`src/rtl/mul_pkg.sv`:
```
// Shared definitions for the RV32M multiply requester: funct3 codes, FSM encoding
// and the operand magnitude helper.
package mul_pkg;

    localparam logic [2:0] F_MUL    = 3'b000;
    localparam logic [2:0] F_MULH   = 3'b001;
    localparam logic [2:0] F_MULHSU = 3'b010;
    localparam logic [2:0] F_MULHU  = 3'b011;

    typedef enum logic [1:0] {
        S_IDLE  = 2'd0,
        S_ISSUE = 2'd1,
        S_FIX   = 2'd2,
        S_RESP  = 2'd3
    } state_e;

    // Two's-complement magnitude; 0x80000000 maps onto itself as an unsigned value.
    function automatic logic [31:0] mag32(input logic [31:0] x, input logic is_signed);
        mag32 = (is_signed && x[31]) ? (~x + 32'd1) : x;
    endfunction

endpackage

```
`src/rtl/mul_sign_fix.sv`:
```
// Conditional 64-bit negate of the unsigned product, then selection of the
// 32-bit half returned to writeback.
module mul_sign_fix
    import mul_pkg::*;
(
    input  logic [63:0] res_i,
    input  logic        neg_i,
    input  logic        hi_i,
    output logic [31:0] data_o
);

    logic [63:0] prod;

    always_comb begin
        prod   = neg_i ? (~res_i + 64'd1) : res_i;
        data_o = hi_i ? prod[63:32] : prod[31:0];
    end

endmodule

```
`src/rtl/mul_req_ctrl.sv`:
```
// Requester side of the iterative multiplier handshake: takes RV32M multiplies from
// execute, issues one unsigned request, sign-corrects the product and responds.
module mul_req_ctrl
    import mul_pkg::*;
#(
    parameter int XLEN        = 32,
    parameter bit ZERO_BYPASS = 1'b1
) (
    input  logic              clk,
    input  logic              rst,
    input  logic              req_vld,
    output logic              req_rdy,
    input  logic [2:0]        req_funct3,
    input  logic [XLEN-1:0]   req_rs1,
    input  logic [XLEN-1:0]   req_rs2,
    input  logic [4:0]        req_rd,
    output logic              rsp_vld,
    input  logic              rsp_rdy,
    output logic [XLEN-1:0]   rsp_data,
    output logic [4:0]        rsp_rd,
    output logic [XLEN-1:0]   mul_op1,
    output logic [XLEN-1:0]   mul_op2,
    output logic              mul_vld,
    input  logic [2*XLEN-1:0] mul_res,
    input  logic              mul_rdy
);

    state_e            state_q;
    logic              req_rdy_q, rsp_vld_q, mul_vld_q;
    logic              neg_q, hi_q;
    logic [XLEN-1:0]   op1_q, op2_q, rsp_data_q;
    logic [4:0]        rsp_rd_q;
    logic [2*XLEN-1:0] res_q;

    logic [2:0]        f3_d;
    logic              sgn_a_d, sgn_b_d, neg_d, hi_d, bypass_d;
    logic [XLEN-1:0]   mag_a_d, mag_b_d, fix_data;
    logic              unused_f3_bit2;

    // funct3 bit 2 selects divide ops elsewhere; only the low two bits matter here.
    assign unused_f3_bit2 = req_funct3[2];

    always_comb begin
        f3_d     = {1'b0, req_funct3[1:0]};
        sgn_a_d  = (f3_d == F_MULH) || (f3_d == F_MULHSU);
        sgn_b_d  = (f3_d == F_MULH);
        mag_a_d  = mag32(req_rs1, sgn_a_d);
        mag_b_d  = mag32(req_rs2, sgn_b_d);
        neg_d    = (sgn_a_d & req_rs1[XLEN-1]) ^ (sgn_b_d & req_rs2[XLEN-1]);
        hi_d     = (f3_d != F_MUL);
        bypass_d = ZERO_BYPASS && ((mag_a_d == '0) || (mag_b_d == '0));
    end

    mul_sign_fix u_sign_fix (
        .res_i  (res_q),
        .neg_i  (neg_q),
        .hi_i   (hi_q),
        .data_o (fix_data)
    );

    always_ff @(posedge clk) begin
        if (rst) begin
            state_q    <= S_IDLE;
            req_rdy_q  <= 1'b1;
            rsp_vld_q  <= 1'b0;
            mul_vld_q  <= 1'b0;
            op1_q      <= '0;
            op2_q      <= '0;
            rsp_data_q <= '0;
            rsp_rd_q   <= '0;
            res_q      <= '0;
            neg_q      <= 1'b0;
            hi_q       <= 1'b0;
        end else begin
            case (state_q)
                S_IDLE: begin
                    if (req_vld) begin
                        op1_q     <= mag_a_d;
                        op2_q     <= mag_b_d;
                        neg_q     <= neg_d;
                        hi_q      <= hi_d;
                        rsp_rd_q  <= req_rd;
                        req_rdy_q <= 1'b0;
                        if (bypass_d) begin
                            rsp_data_q <= '0;
                            rsp_vld_q  <= 1'b1;
                            state_q    <= S_RESP;
                        end else begin
                            mul_vld_q <= 1'b1;
                            state_q   <= S_ISSUE;
                        end
                    end
                end
                S_ISSUE: begin
                    if (mul_rdy) begin
                        res_q     <= mul_res;
                        mul_vld_q <= 1'b0;
                        state_q   <= S_FIX;
                    end
                end
                S_FIX: begin
                    rsp_data_q <= fix_data;
                    rsp_vld_q  <= 1'b1;
                    state_q    <= S_RESP;
                end
                S_RESP: begin
                    // Handshake frees the block; a new accept can only land next cycle.
                    if (rsp_rdy) begin
                        rsp_vld_q <= 1'b0;
                        req_rdy_q <= 1'b1;
                        state_q   <= S_IDLE;
                    end
                end
                default: begin
                    state_q   <= S_IDLE;
                    req_rdy_q <= 1'b1;
                    rsp_vld_q <= 1'b0;
                    mul_vld_q <= 1'b0;
                end
            endcase
        end
    end

    assign req_rdy  = req_rdy_q;
    assign rsp_vld  = rsp_vld_q;
    assign rsp_data = rsp_data_q;
    assign rsp_rd   = rsp_rd_q;
    assign mul_op1  = op1_q;
    assign mul_op2  = op2_q;
    assign mul_vld  = mul_vld_q;

endmodule

```
`config.mk`:
```
export PLATFORM = ihp-sg13g2
export DESIGN_NAME = mul_req_ctrl
export DESIGN_NICKNAME = d
export VERILOG_FILES = /design/src/rtl/mul_pkg.sv /design/src/rtl/mul_sign_fix.sv /design/src/rtl/mul_req_ctrl.sv
export SDC_FILE = /design/constraint.sdc
export NUM_CORES = 1
export LEC_CHECK = 0
export ABC_AREA = 1
export BUFFER_PORTS_ARGS = -buffer_cell sg13g2_buf_2
export CAP_MARGIN = 40
export CORE_AREA = 20 20 228 231
export DETAILED_ROUTE_END_ITERATION = 16
export DIE_AREA = 0 0 248 251
export SYNTH_ARGS = -nofsm -noshare
export SYNTH_HDL_FRONTEND = slang
export SYNTH_SLANG_ARGS = --single-unit
export TNS_END_PERCENT = 30
```
`constraint.sdc`:
```
create_clock -name clk -period 6.3 [get_ports clk]
set_clock_uncertainty 0.05 [all_clocks]
set_input_delay 0 -clock clk [delete_from_list [all_inputs] [get_ports clk]]
set_output_delay 0 -clock clk [all_outputs]
set_load 0.1 [all_outputs]
```
# Word-level counts from Yosys, hierarchy flattened
# Cells that the tools add are included.
# word_totals
regBits	172
latch_bits	0
mem_bits_rw	0
romBits	0
in_bits	141
out_inout_bits	104
word_cells	72
memories	0
# classes
addsub	3
mul	0
div_mod_pow	0
n_lt_le_gt_ge	0
n_eq_ne	10
shifts	0
n_mux	23
n_bitwise	6
reduce_logical	19
# ops
cell	count
$mux W32	5
$add A32 B1 Y32 const B	2
$add A64 B1 Y64 const B	1
$logic_not A32 Y1	2
$mux W64	1
$not A32 Y32	2
$not A64 Y64	1
$pmux W32 S2	1
$ne A2 B2 Y1 const B	5
$reduce_and A3 Y1	3
$mux W1	8
$mux W2	4
$pmux W2 S4	1
$reduce_and A4 Y1	2
$reduce_bool A2 Y1	4
$eq A2 B2 Y1 const B	3
$eq A2 B1 Y1 const B	2
$pmux W1 S2	2
$reduce_and A2 Y1	2
$pmux W1 S3	1
$reduce_bool A3 Y1	1
$and A1 B1 Y1	2
$logic_and A1 B1 Y1	2
$logic_not A2 Y1	1
2 further kinds	3

# Logic depth before layout (Yosys ltp)
# Gate-level depths: netlist of the first run.
# depth
ltp_word	9
ltp_mapped	22
mapped_depth_nobuf	21

# Hierarchy
# A second synthesis of the first run with hierarchy kept.
# unflattened
hier_cells	1372
hier_area_um2	18980.3
# by_module_without_submodules
module	instances	cells_per_inst	area_per_inst_um2	seq_area_each_um2
mul_req_ctrl	1	1000	15772.5	8426.1
mul_sign_fix	1	372	3207.8	0.0

# Worst setup path before layout of the first run
# No wires, ideal clock.
# synth_path
kind	register to register
from	reg res_q[0]
to	reg rsp_data_q[26] (netlist: rsp_data[26])
setup_ps	126
t_arrival_ps	2237
t_required_ps	6124
setup_slack_ps	3887
stages_incl_launch_ff	19
path_buffers	0
period_less_slack_ps	2413
path_cell_list	dfrbpq_1 > nor2_2 > nand4_1 > nor3_2 > nand4_1 > nor3_2 > nand3_1 > nor3_2 > nand2_2 > o21ai_1 > nand2_2 > nor2b_2 > nand2_2 > nor2b_2 > nand3_1 > xnor2_1 > o21ai_1 > nand2_1 > a21oi_1
# synth_between
elab_chain_len	5
# synth_lines
item	line	source
start: declaration	mul_req_ctrl.sv:33	logic [2*XLEN-1:0] res_q;
start signal: assignment	mul_req_ctrl.sv:96	res_q <= mul_res;
$not A64 Y64	mul_sign_fix.sv:15	prod = neg_i ? (~res_i + 64'd1) : res_i;
$add A64 B1 Y64	mul_sign_fix.sv:15	
$mux W64	mul_sign_fix.sv:15	
$mux W32	mul_sign_fix.sv:16	data_o = hi_i ? prod[63:32] : prod[31:0];
$pmux W32 S2	mul_req_ctrl.sv:75	case (state_q)
end signal: assignment	mul_req_ctrl.sv:102	rsp_data_q <= fix_data;
end: declaration	mul_req_ctrl.sv:31	logic [XLEN-1:0] op1_q, op2_q, rsp_data_q;
# Every way passes these cells.
# A chain may end at the register's enable or synchronous reset.

# Worst setup path in the final report of the first run
# layout_path
from	in req_rs2[0]
to	reg rsp_data_q[15] (netlist: rsp_data[15])
# layout_between
elab_chain_len	7
# layout_lines
item	line	source
start: declaration	mul_req_ctrl.sv:15	input logic [XLEN-1:0] req_rs2,
$not A32 Y32	mul_pkg.sv:19	mag32 = (is_signed && x[31]) ? (~x + 32'd1) : x;
$add A32 B1 Y32	mul_pkg.sv:19	
$mux W32 *	mul_pkg.sv:19	
$logic_not A32 Y1 *	mul_req_ctrl.sv:51	bypass_d = ZERO_BYPASS && ((mag_a_d == '0) || (mag_b_d == '0));
$logic_or A1 B1 Y1 *	mul_req_ctrl.sv:51	
$ne A2 B2 Y1 (no source line) *	-	
$reduce_and A3 Y1 (no source line) *	-	
# Mark *: on every way between the ends. The rest lies on a longest branch, timed or not.

==> results of run 1 <==
[registers in the layout (all words and copies together), names as in the netlist]
name	cells
hi_q	1
mul_op1	32
mul_op2	32
mul_vld	1
neg_q	1
req_rdy	1
res_q	64
rsp_data	32
rsp_rd	5
rsp_vld	1
state_q	2
[cell type report]
type                            instances  area, sq um
Clock buffer                           49         1500
Clock inverter                         12         65.3
Fill cell                            2277        17200
Inverter                              140          767
Multi-Input combinational cell        860         8110
Sequential cell                       172         8430
Tie cell                              172         1250
Timing Repair Buffer                  527         5890
[through the flow]
step,std cells,hold slack (ps)
after detailed placement,1692,133
after global placement,1692,129
after global routing,1932,132
after CTS,1932,113
after floorplan,1422,65.5
final,1932,157
[cell usage in the layout (no fill, tap or decap), drive strengths merged, types with 46 or more instances in the layout]
master / n
a21oi: 242
nand3: 46
buf: 397
nand2: 131
xnor2: 51
inv: 152
dlygate4sd3: 179
nor2: 61
tiehi: 172
o21ai: 218
dfrbpq: 172
[power groups by stage]
stage / Combinational [uW] / Clock [uW] / Sequential, uW
5_1_grt: 817 / 1200 / 1650
2_1_floorplan: 288 / 0 / 1850
3_5_place_dp: 664 / 0 / 1660
6_report: 757 / 1130 / 1650
4_1_cts: 749 / 1150 / 1640
3_3_place_gp: 655 / 0 / 1650
[synthesized netlist by cell type, types with 3 or more instances]
cell	n
a21o_1	10
a21oi_1	241
and3_1	3
buf_1	70
buf_2	3
buf_4	4
dfrbpq_1	172
inv_1	137
inv_2	3
nand2_1	124
nand2_2	7
nand2b_1	4
nand3_1	46
nand3b_1	15
nand4_1	9
nor2_1	56
nor2_2	5
nor2b_1	4
nor3_1	27
nor3_2	12
o21ai_1	218
xnor2_1	51
xor2_1	20
[worst paths after layout]
path | slack (ps) | start | to | depth (start not counted)
setup reg to reg | 3070 | res_q[0] | rsp_data[28] | 18
hold / removal | 160 | mul_res[59] | res_q[59] | 4
setup / recovery | 2710 | req_rs2[0] | rsp_data[15] | 25
hold reg to reg | 230 | rsp_rd[2] | rsp_rd[2] | 2
[timing repair]
action | 4_1_cts | 5_1_grt
endpoints found under the hold margin | 144 | 0
hold buffers | 179 | 0
setup buffers | 0 | 0
[per-layer routing]
metal / part of all wire (%) / wire, um
Metal3: 45 / 21500
Metal2: 51 / 24400
Metal4: 3.6 / 1700
Metal5: 0.16 / 74
[cell families after synthesis]
kind of cell	count (synthesis)
AOI/OAI and AO/OA	473
and+or+nand+nor	316
buffers and inverters	218
DFF	172
xor gates and xnor gates	71
other	1
[tightest hold or removal path, cell delays in order]
cell	delay, ps
dlygate4sd3_1	340
buf_2	70
o21ai_1	60
a21oi_1	40
==> flow_summary.ini, run 1 <==
[run_status]
status = complete, but fails checks
violations = fanout limit

[grt]
grt_pass1_wl_mm = 72.5
grt_max_degree = 17
track_usage_pct = 10.0
grt_pass1_vias = 10600
antenna_found_initial = 0
grt_overflow = 0
grt.metal3_usage_pct = 16.1
use_metal2_pct = 24.9
grt_most_used_layer = Metal2
grtUsagemetal4_pct = 0.0925

[synthesis]
ys_seq_area_share_pct = 47.0
synth_top_area_share_pct = 47.0
syn_inst = 1251
synth_comb_area_leader = compound AO/OA/AOI/OAI gates
synthMuxAreaShare_pct = 0
synth_compound_area_share_pct = 24.2
synth_xor_area_share_pct = 5.75
synth_top_area_cell = dfrbpq_1
synth_area_per_cell_sq_um = 14.3
synth_seq_cells = 172
synth.distinct_cells = 30
ys.flop_type = dfrbpq_1
netlist_area_sq_um = 17900
yosys_warnings = 1
ys_top_cells_by_area = dfrbpq_1 (47%), a21oi_1 (12%), o21ai_1 (11%), nand2_1 (5.0%), inv_1 (4.2%)
synth-simple-area-share_pct = 15.3

[sta]
period_needed_ps = 3590
fin_ws_ps = 2710
worst_slew_pin_slew_ps = 299
max_freq_mhz = 278
tns_ps = 0
rsz0062_at_grt = no
relSlewSlack_pct = 88.1
final_max_slew_viol_count = 0
fanout_violations = 1
final_hold_viol_count = 0
finalCritPeriodShare_pct = 57.1
setup-violations-final = 0

[cts]
clockBufferDepth = 3
clk_latency_ps = 370
cts_tree = done
path_clk_slew_ps = 30
numCtsBuffers = 49
root_buffer = buf_8
htreeDepth = 5
numClockSinks = 172
post_cts_resized = 0

[routing]
ant_nets = 0
drc = 0
first_pass_iters = 6
vias = 10600
wl_per_cell_um = 24.6
drt_iter0_drc = 648
via_per_inst = 5.46
postRouteWirelength_mm = 47.6

[final_layout]
fin_area_sq_um = 26000
nNetsFinal = 2063
drive_gt1_share_pct = 16.7
synthToLayoutAreaGrowth_pct = 45.1
diodes = 0
post-route-util_pct = 60.2

[critical_path]
worst_ep_required_time_ps = 6490
critPathLaunchType = input pin
cpMaxStageDelayCell = dlygate4sd3_1
crit_top_cell = nand2_1
slowest_delay_ps = 360
path_max_fanout = 8
crit_type = input pin to flip-flop
cp_num_buf_inv = 6
critical-path-top-delay-family = simple AND/OR/NAND/NOR gates
crit_arrival_ps = 3780
cp-end-kind = flip-flop

[floorplan]
die_w_um = 248
die_area_sq_um = 62200
tap_cells = 0
die_h_um = 251
start_util_pct = 41.5
boundaryPins = 245
rows = 55
coreArea_sq_um = 43200

[power_and_ir_drop]
swShare_pct = 26.1
total_power_uw = 3540
power_density_nw_per_um2 = 136
switching_power_uw = 923
p_clk_share_pct = 32.1
combPwrFrac_pct = 21.4
peakVddDrop_v = 0.00178
p_seq_share_pct = 46.5
p_int_uw = 2610
p_leak_uw = 1.26

[place]
hpwlAfterDp_mm = 35.4
place_congestion = 0.591
post-place-ws_ps = 2810
io_buffers = 243
postPlaceCellArea_sq_um = 21500

[worst_hold_path]
hold_path_class = input pin to flip-flop

[flow_run]
cap_viol_max_count = 0
(Power assumes the default switching activity.)
==> run 2, diff against run 1 <==
--- a/config.mk
+++ b/config.mk
@@ -5,12 +5,12 @@
 export SDC_FILE = /design/constraint.sdc
 export NUM_CORES = 1
 export LEC_CHECK = 0
-export ABC_AREA = 1
+export ABC_AREA = 0
 export BUFFER_PORTS_ARGS = -buffer_cell sg13g2_buf_2
 export CAP_MARGIN = 40
-export CORE_AREA = 20 20 228 231
+export CORE_AREA = 20 20 239 242
 export DETAILED_ROUTE_END_ITERATION = 16
-export DIE_AREA = 0 0 248 251
+export DIE_AREA = 0 0 259 262
 export SYNTH_ARGS = -nofsm -noshare
 export SYNTH_HDL_FRONTEND = slang
 export SYNTH_SLANG_ARGS = --single-unit
==> constraint.sdc (replaced) <==
create_clock -name clk -period 3.5 [get_ports clk]
set_clock_uncertainty 0.05 [all_clocks]
set_input_delay 0 -clock clk [delete_from_list [all_inputs] [get_ports clk]]
set_output_delay 0 -clock clk [all_outputs]
set_load 0.1 [all_outputs]
==> run 2 against run 1 <==
The flow still finishes with violations (fanout limit); via count up 12%; flip-flop and latch count unchanged; wire length up 16%; synthesized area up 11%; highest routed layer unchanged; global-route usage up 0.45 points; design area up 5.8%; worst hold slack worse by 57 ps; synthesized cell count up 10%; die area up 9.0%; non-clock buffer count up 19; clock-buffer cell count unchanged; setup slack worse by 1600 ps.
==> flow_summary.ini, run 2 <==
[sta]
period_needed_ps = 2370
max_freq_mhz = 421
relSlewSlack_pct = 74.8
hold_slack_ps = 99.9
worst_slew_pin_slew_ps = 632
setup-violations-final = 0
finalCritPeriodShare_pct = 67.8
tns_ps = 0
fin_ws_ps = 1130
final_max_slew_viol_count = 0
rsz0062_at_grt = no
fanout_violations = 1
final_hold_viol_count = 0

[place]
place_congestion = 0.509
io_buffers = 243
post-place-ws_ps = 1370
hpwlAfterDp_mm = 40.7

[cts]
root_buffer = buf_8
numCtsBuffers = 49
clk_latency_ps = 380
path_clk_slew_ps = 30
htreeDepth = 5
numClockSinks = 172
cts_tree = done
cts_setup_buffers = 0
post_cts_resized = 0
clockBufferDepth = 3

[power_and_ir_drop]
p_leak_uw = 1.46
peakVddDrop_v = 0.00545
total_power_uw = 6160
power_density_nw_per_um2 = 224

[final_layout]
mostFrequentLayoutCells = buf_2 (243), nand2_1 (198), dlygate4sd3_1 (188)
final_common_cell = buf_2
nNetsFinal = 2150
largest_register_ffs = 64
diodes = 0
fill_cells = 2581
drive_gt1_share_pct = 15.4
regMostFlops = res_q
regArea_sq_um = 8430
post-route-util_pct = 57.5
synthToLayoutAreaGrowth_pct = 38.8
multi_input_area_sq_um = 9970

[flow_run]
cap_viol_max_count = 0

[routing]
first_pass_iters = 5
drt_iter0_drc = 687
drc = 0
postRouteWirelength_mm = 55.2
wl_per_cell_um = 27.4
ant_nets = 0
via_per_inst = 5.84
vias = 11800

[synthesis]
synth_top_area_share_pct = 42.5
synth_top_area_cell = dfrbpq_1
netlist_area_sq_um = 19800
syn_inst = 1382
synth.distinct_cells = 33
ys_seq_area_share_pct = 42.5
ys.flop_type = dfrbpq_1
synth_seq_cells = 172
yosys_warnings = 1
synth_area_per_cell_sq_um = 14.3
synthTopCellsByCount = nand2_1 (198), dfrbpq_1 (172), a21oi_1 (149), nor2_1 (118), o21ai_1 (115)
yosysMostFrequentCell = nand2_1
ys_top_cells_by_area = dfrbpq_1 (43%), nand2_1 (7.2%), a21oi_1 (6.8%), o21ai_1 (5.3%), nor2_1 (4.3%)

[grt]
grt_overflow = 0
antenna_found_initial = 0
track_usage_pct = 10.5
grt_pass1_vias = 11700
grt_max_degree = 17
grt_pass1_wl_mm = 82.6

[critical_path]
cp-end-kind = flip-flop
critPathLaunchType = input pin
crit_type = input pin to flip-flop
path_max_fanout = 8
crit_arrival_ps = 2580
worst_ep_required_time_ps = 3700

[run_status]
status = complete, but fails checks
violations = fanout limit

[floorplan]
die_area_sq_um = 67900
tap_cells = 0
rows = 58
die_w_um = 259
die_h_um = 262
coreArea_sq_um = 47900
start_util_pct = 41.4
boundaryPins = 245

[worst_hold_path]
hold_path_class = input pin to flip-flop
[run 2: worst paths after layout]
check                       to           from  slack, ps  cells after the start
setup / recovery   mul_op1[26]     req_rs1[0]       1130                     11
hold / removal           neg_q  req_funct3[1]        100                      6
setup reg to reg  rsp_data[11]       res_q[8]       1330                      6
hold reg to reg        mul_vld        mul_vld        240                      2
[run 2: where the power goes]
part           internal (uW)  switching, uW
sequential              2810           64.8
clock                   1370            681
combinational            441            788
[run 2: worst max-delay path: stages]
cell	delay (ps)
dlygate4sd3_1	360
buf_2	100
or4_1	280
nor3_2	150
buf_1	190
nand4_1	310
o21ai_1	210
nand4_1	150
dlygate4sd3_1	420
nand3_1	40
dlygate4sd3_1	370
[run 2: through the flow]
step	cells	cell area, sq um
finish	2019	27500
global route	2019	27500
CTS	2019	27500
detailed placement	1770	22900
global placement	1770	22900
floorplan	1553	21100
[run 2: layer usage]
| metal | up-vias | GRT usage (%) | share of wire (%) | wire length (um) |
|---|---|---|---|---|
| Metal3 | 349 | 15.8 | 43 | 23700 |
| Metal1 | 5984 | - | - | - |
| Metal4 | 6 | 0.297 | 4.3 | 2380 |
| Metal2 | 5453 | 26.8 | 53 | 29200 |
| Metal5 | - | 0 | 0.040 | 22 |
[run 2: final cells by class]
class                           count  area share (%)
Clock inverter                     12           0.237
Sequential cell                   172            30.6
Clock buffer                       49            5.47
Inverter                           34           0.673
Timing Repair Buffer              546            22.2
Tie cell                          172            4.54
Multi-Input combinational cell   1034            36.3
[run 2: cells by family (layout without fill, tap and decap cells)]
| kind of cell | Yosys count | count (layout) | synth area share [%] |
|---|---|---|---|
| AOI/OAI and AO/OA | 298 | 298 | 14.2 |
| xor gates and xnor gates | 70 | 70 | 5.13 |
| buffers and inverters | 175 | 641 | 7.14 |
| DFF | 172 | 172 | 42.5 |
| muxes | 13 | 13 | 1.19 |
| other | 1 | 172 | 0.0366 |
| and+or+nand+nor | 653 | 653 | 29.8 |
[run 2: timing repair]
action / 4_1_cts / 5_1_grt
hold buffers: 188 / 0
endpoints found under the setup margin: 0 / 0
hold endpoints to repair: 140 / 0
==> run 3, diff against run 2 <==
==> constraint.sdc (replaced) <==
create_clock -name clk -period 2.5 [get_ports clk]
set_clock_uncertainty 0.05 [all_clocks]
set_input_delay 0 -clock clk [delete_from_list [all_inputs] [get_ports clk]]
set_output_delay 0 -clock clk [all_outputs]
set_load 0.1 [all_outputs]
==> run 3 against run 2 <==
The flow still finishes with violations (fanout limit); clock-buffer cell count is the same; sequential share of layout area shrank 0.18 points; critical path depth stayed put; die area unchanged; utilization grew 0.34 points; highest routed layer is now Metal4.
==> flow_summary.ini, run 3 (synthesized netlist as in run 2, its figures left out) <==
[run_status]
status = complete, but fails checks
violations = fanout limit

[floorplan]
die_w_um = 259
tap_cells = 0
die_area_sq_um = 67900
die_h_um = 262
coreArea_sq_um = 47900
rows = 58
boundaryPins = 245
start_util_pct = 41.4

[sta]
worst_slew_pin_slew_ps = 519
setup-violations-final = 0
hold_slack_ps = 49.8
fin_ws_ps = 123
fanout_violations = 1
final_hold_viol_count = 0
finalCritPeriodShare_pct = 95.1
max_freq_mhz = 421
final_max_slew_viol_count = 0
relSlewSlack_pct = 79.3
tns_ps = 0
rsz0062_at_grt = no
period_needed_ps = 2380

[critical_path]
path_cells = dlygate4sd3_1 -> buf_2 -> or4_1 -> nor3_2 -> buf_1 -> nand4_1 -> nor4_2 -> nand4_1 -> dlygate4sd3_1 -> nand4_1 -> dlygate4sd3_1
crit_arrival_ps = 2580
slowest_delay_ps = 420
critPathLaunchType = input pin
cpMaxStageDelayCell = dlygate4sd3_1
path_max_fanout = 8
cp-end-kind = flip-flop
crit_type = input pin to flip-flop
worst_ep_required_time_ps = 2700

[cts]
path_clk_slew_ps = 30
cts_tree = done
root_buffer = buf_8
post_cts_resized = 0
numClockSinks = 172
htreeDepth = 5
numCtsBuffers = 49
clockBufferDepth = 3
clk_latency_ps = 380

[final_layout]
synthToLayoutAreaGrowth_pct = 39.6
regArea_sq_um = 8430
multi_input_area_sq_um = 9970
post-route-util_pct = 57.8
final_common_cell = buf_2
drive_gt1_share_pct = 15.8
mostFrequentLayoutCells = buf_2 (250), nand2_1 (198), dlygate4sd3_1 (191)
regMostFlops = res_q
nNetsFinal = 2163
fill_cells = 2634
largest_register_ffs = 64
diodes = 0

[routing]
vias = 11800
drc = 0
drt_iter0_drc = 865
via_per_inst = 5.79
ant_nets = 0
first_pass_iters = 5
postRouteWirelength_mm = 55.1
wl_per_cell_um = 27.1

[place]
post-place-ws_ps = 548
place_congestion = 0.506
hpwlAfterDp_mm = 41.5
io_buffers = 243

[grt]
grt_overflow = 0
grt_max_degree = 17
grt_pass1_wl_mm = 82.8
grt_pass1_vias = 11700
antenna_found_initial = 0
track_usage_pct = 10.4

[power_and_ir_drop]
p_int_uw = 6490
power_density_nw_per_um2 = 313
swShare_pct = 25.0
p_seq_share_pct = 46.6
peakVddDrop_v = 0.00676
switching_power_uw = 2170
p_leak_uw = 1.45
combPwrFrac_pct = 20.1
p_clk_share_pct = 33.3

[worst_hold_path]
hold_path_class = input pin to flip-flop

[flow_run]
cap_viol_max_count = 0
run 3: cell count changes in the layout (fill, tap and decap cells not counted), sizes merged:
cell,delta
buf,+10
dlygate4sd3,+3
run 3: timing repair:
action | in CTS | in global routing
setup buffers | 0 | 0
hold buffers | 191 | 0
hold endpoints to repair | 143 | 0
run 3: cell type report:
class / instances / share of cell area [%]
tie: 172 / 4.51
timing repair buffer: 559 / 22.7
clock inverter: 12 / 0.236
multi-input combinational: 1034 / 36.0
clock buffer: 49 / 5.43
sequential: 172 / 30.4
inverter: 34 / 0.669
run 3: final timing paths:
path            startpoint           to  slack [ps]  cells after the start
max             req_rs1[0]  mul_op1[28]         120                     11
max reg2reg     state_q[0]  mul_op1[28]         200                      9
min          req_funct3[0]        neg_q          50                      5
min reg2reg        mul_vld      mul_vld         240                      2
run 3: metrics by stage:
step,total power [uW],std cells,instance area (sq um)
after floorplan,5170,1553,21100
after detailed placement,5550,1780,23000
after CTS,8660,2032,27700
after global routing,8950,2032,27700
after global placement,5530,1780,23000
final,8650,2032,27700
run 3: power groups by stage:
stage	Sequential [uW]	Clock, uW	Combinational (uW)
after floorplan	4430	0	740
after global placement	4060	0	1470
after detailed placement	4060	0	1490
after CTS	4030	2920	1710
after global routing	4040	3050	1860
final	4030	2880	1740
run 3: layer usage:
layer	wire length (um)	track usage [%]	vias to the layer above
Metal5	0	0	-
Metal4	2130	0.303	0
Metal3	24000	15.9	374
Metal2	28900	26.5	5373
Metal1	-	-	6022
run 3: critical path, delay by kind of cell:
kind / cells / cell delay (ps)
simple gates: 6 / 1140
buf+inv: 5 / 1450
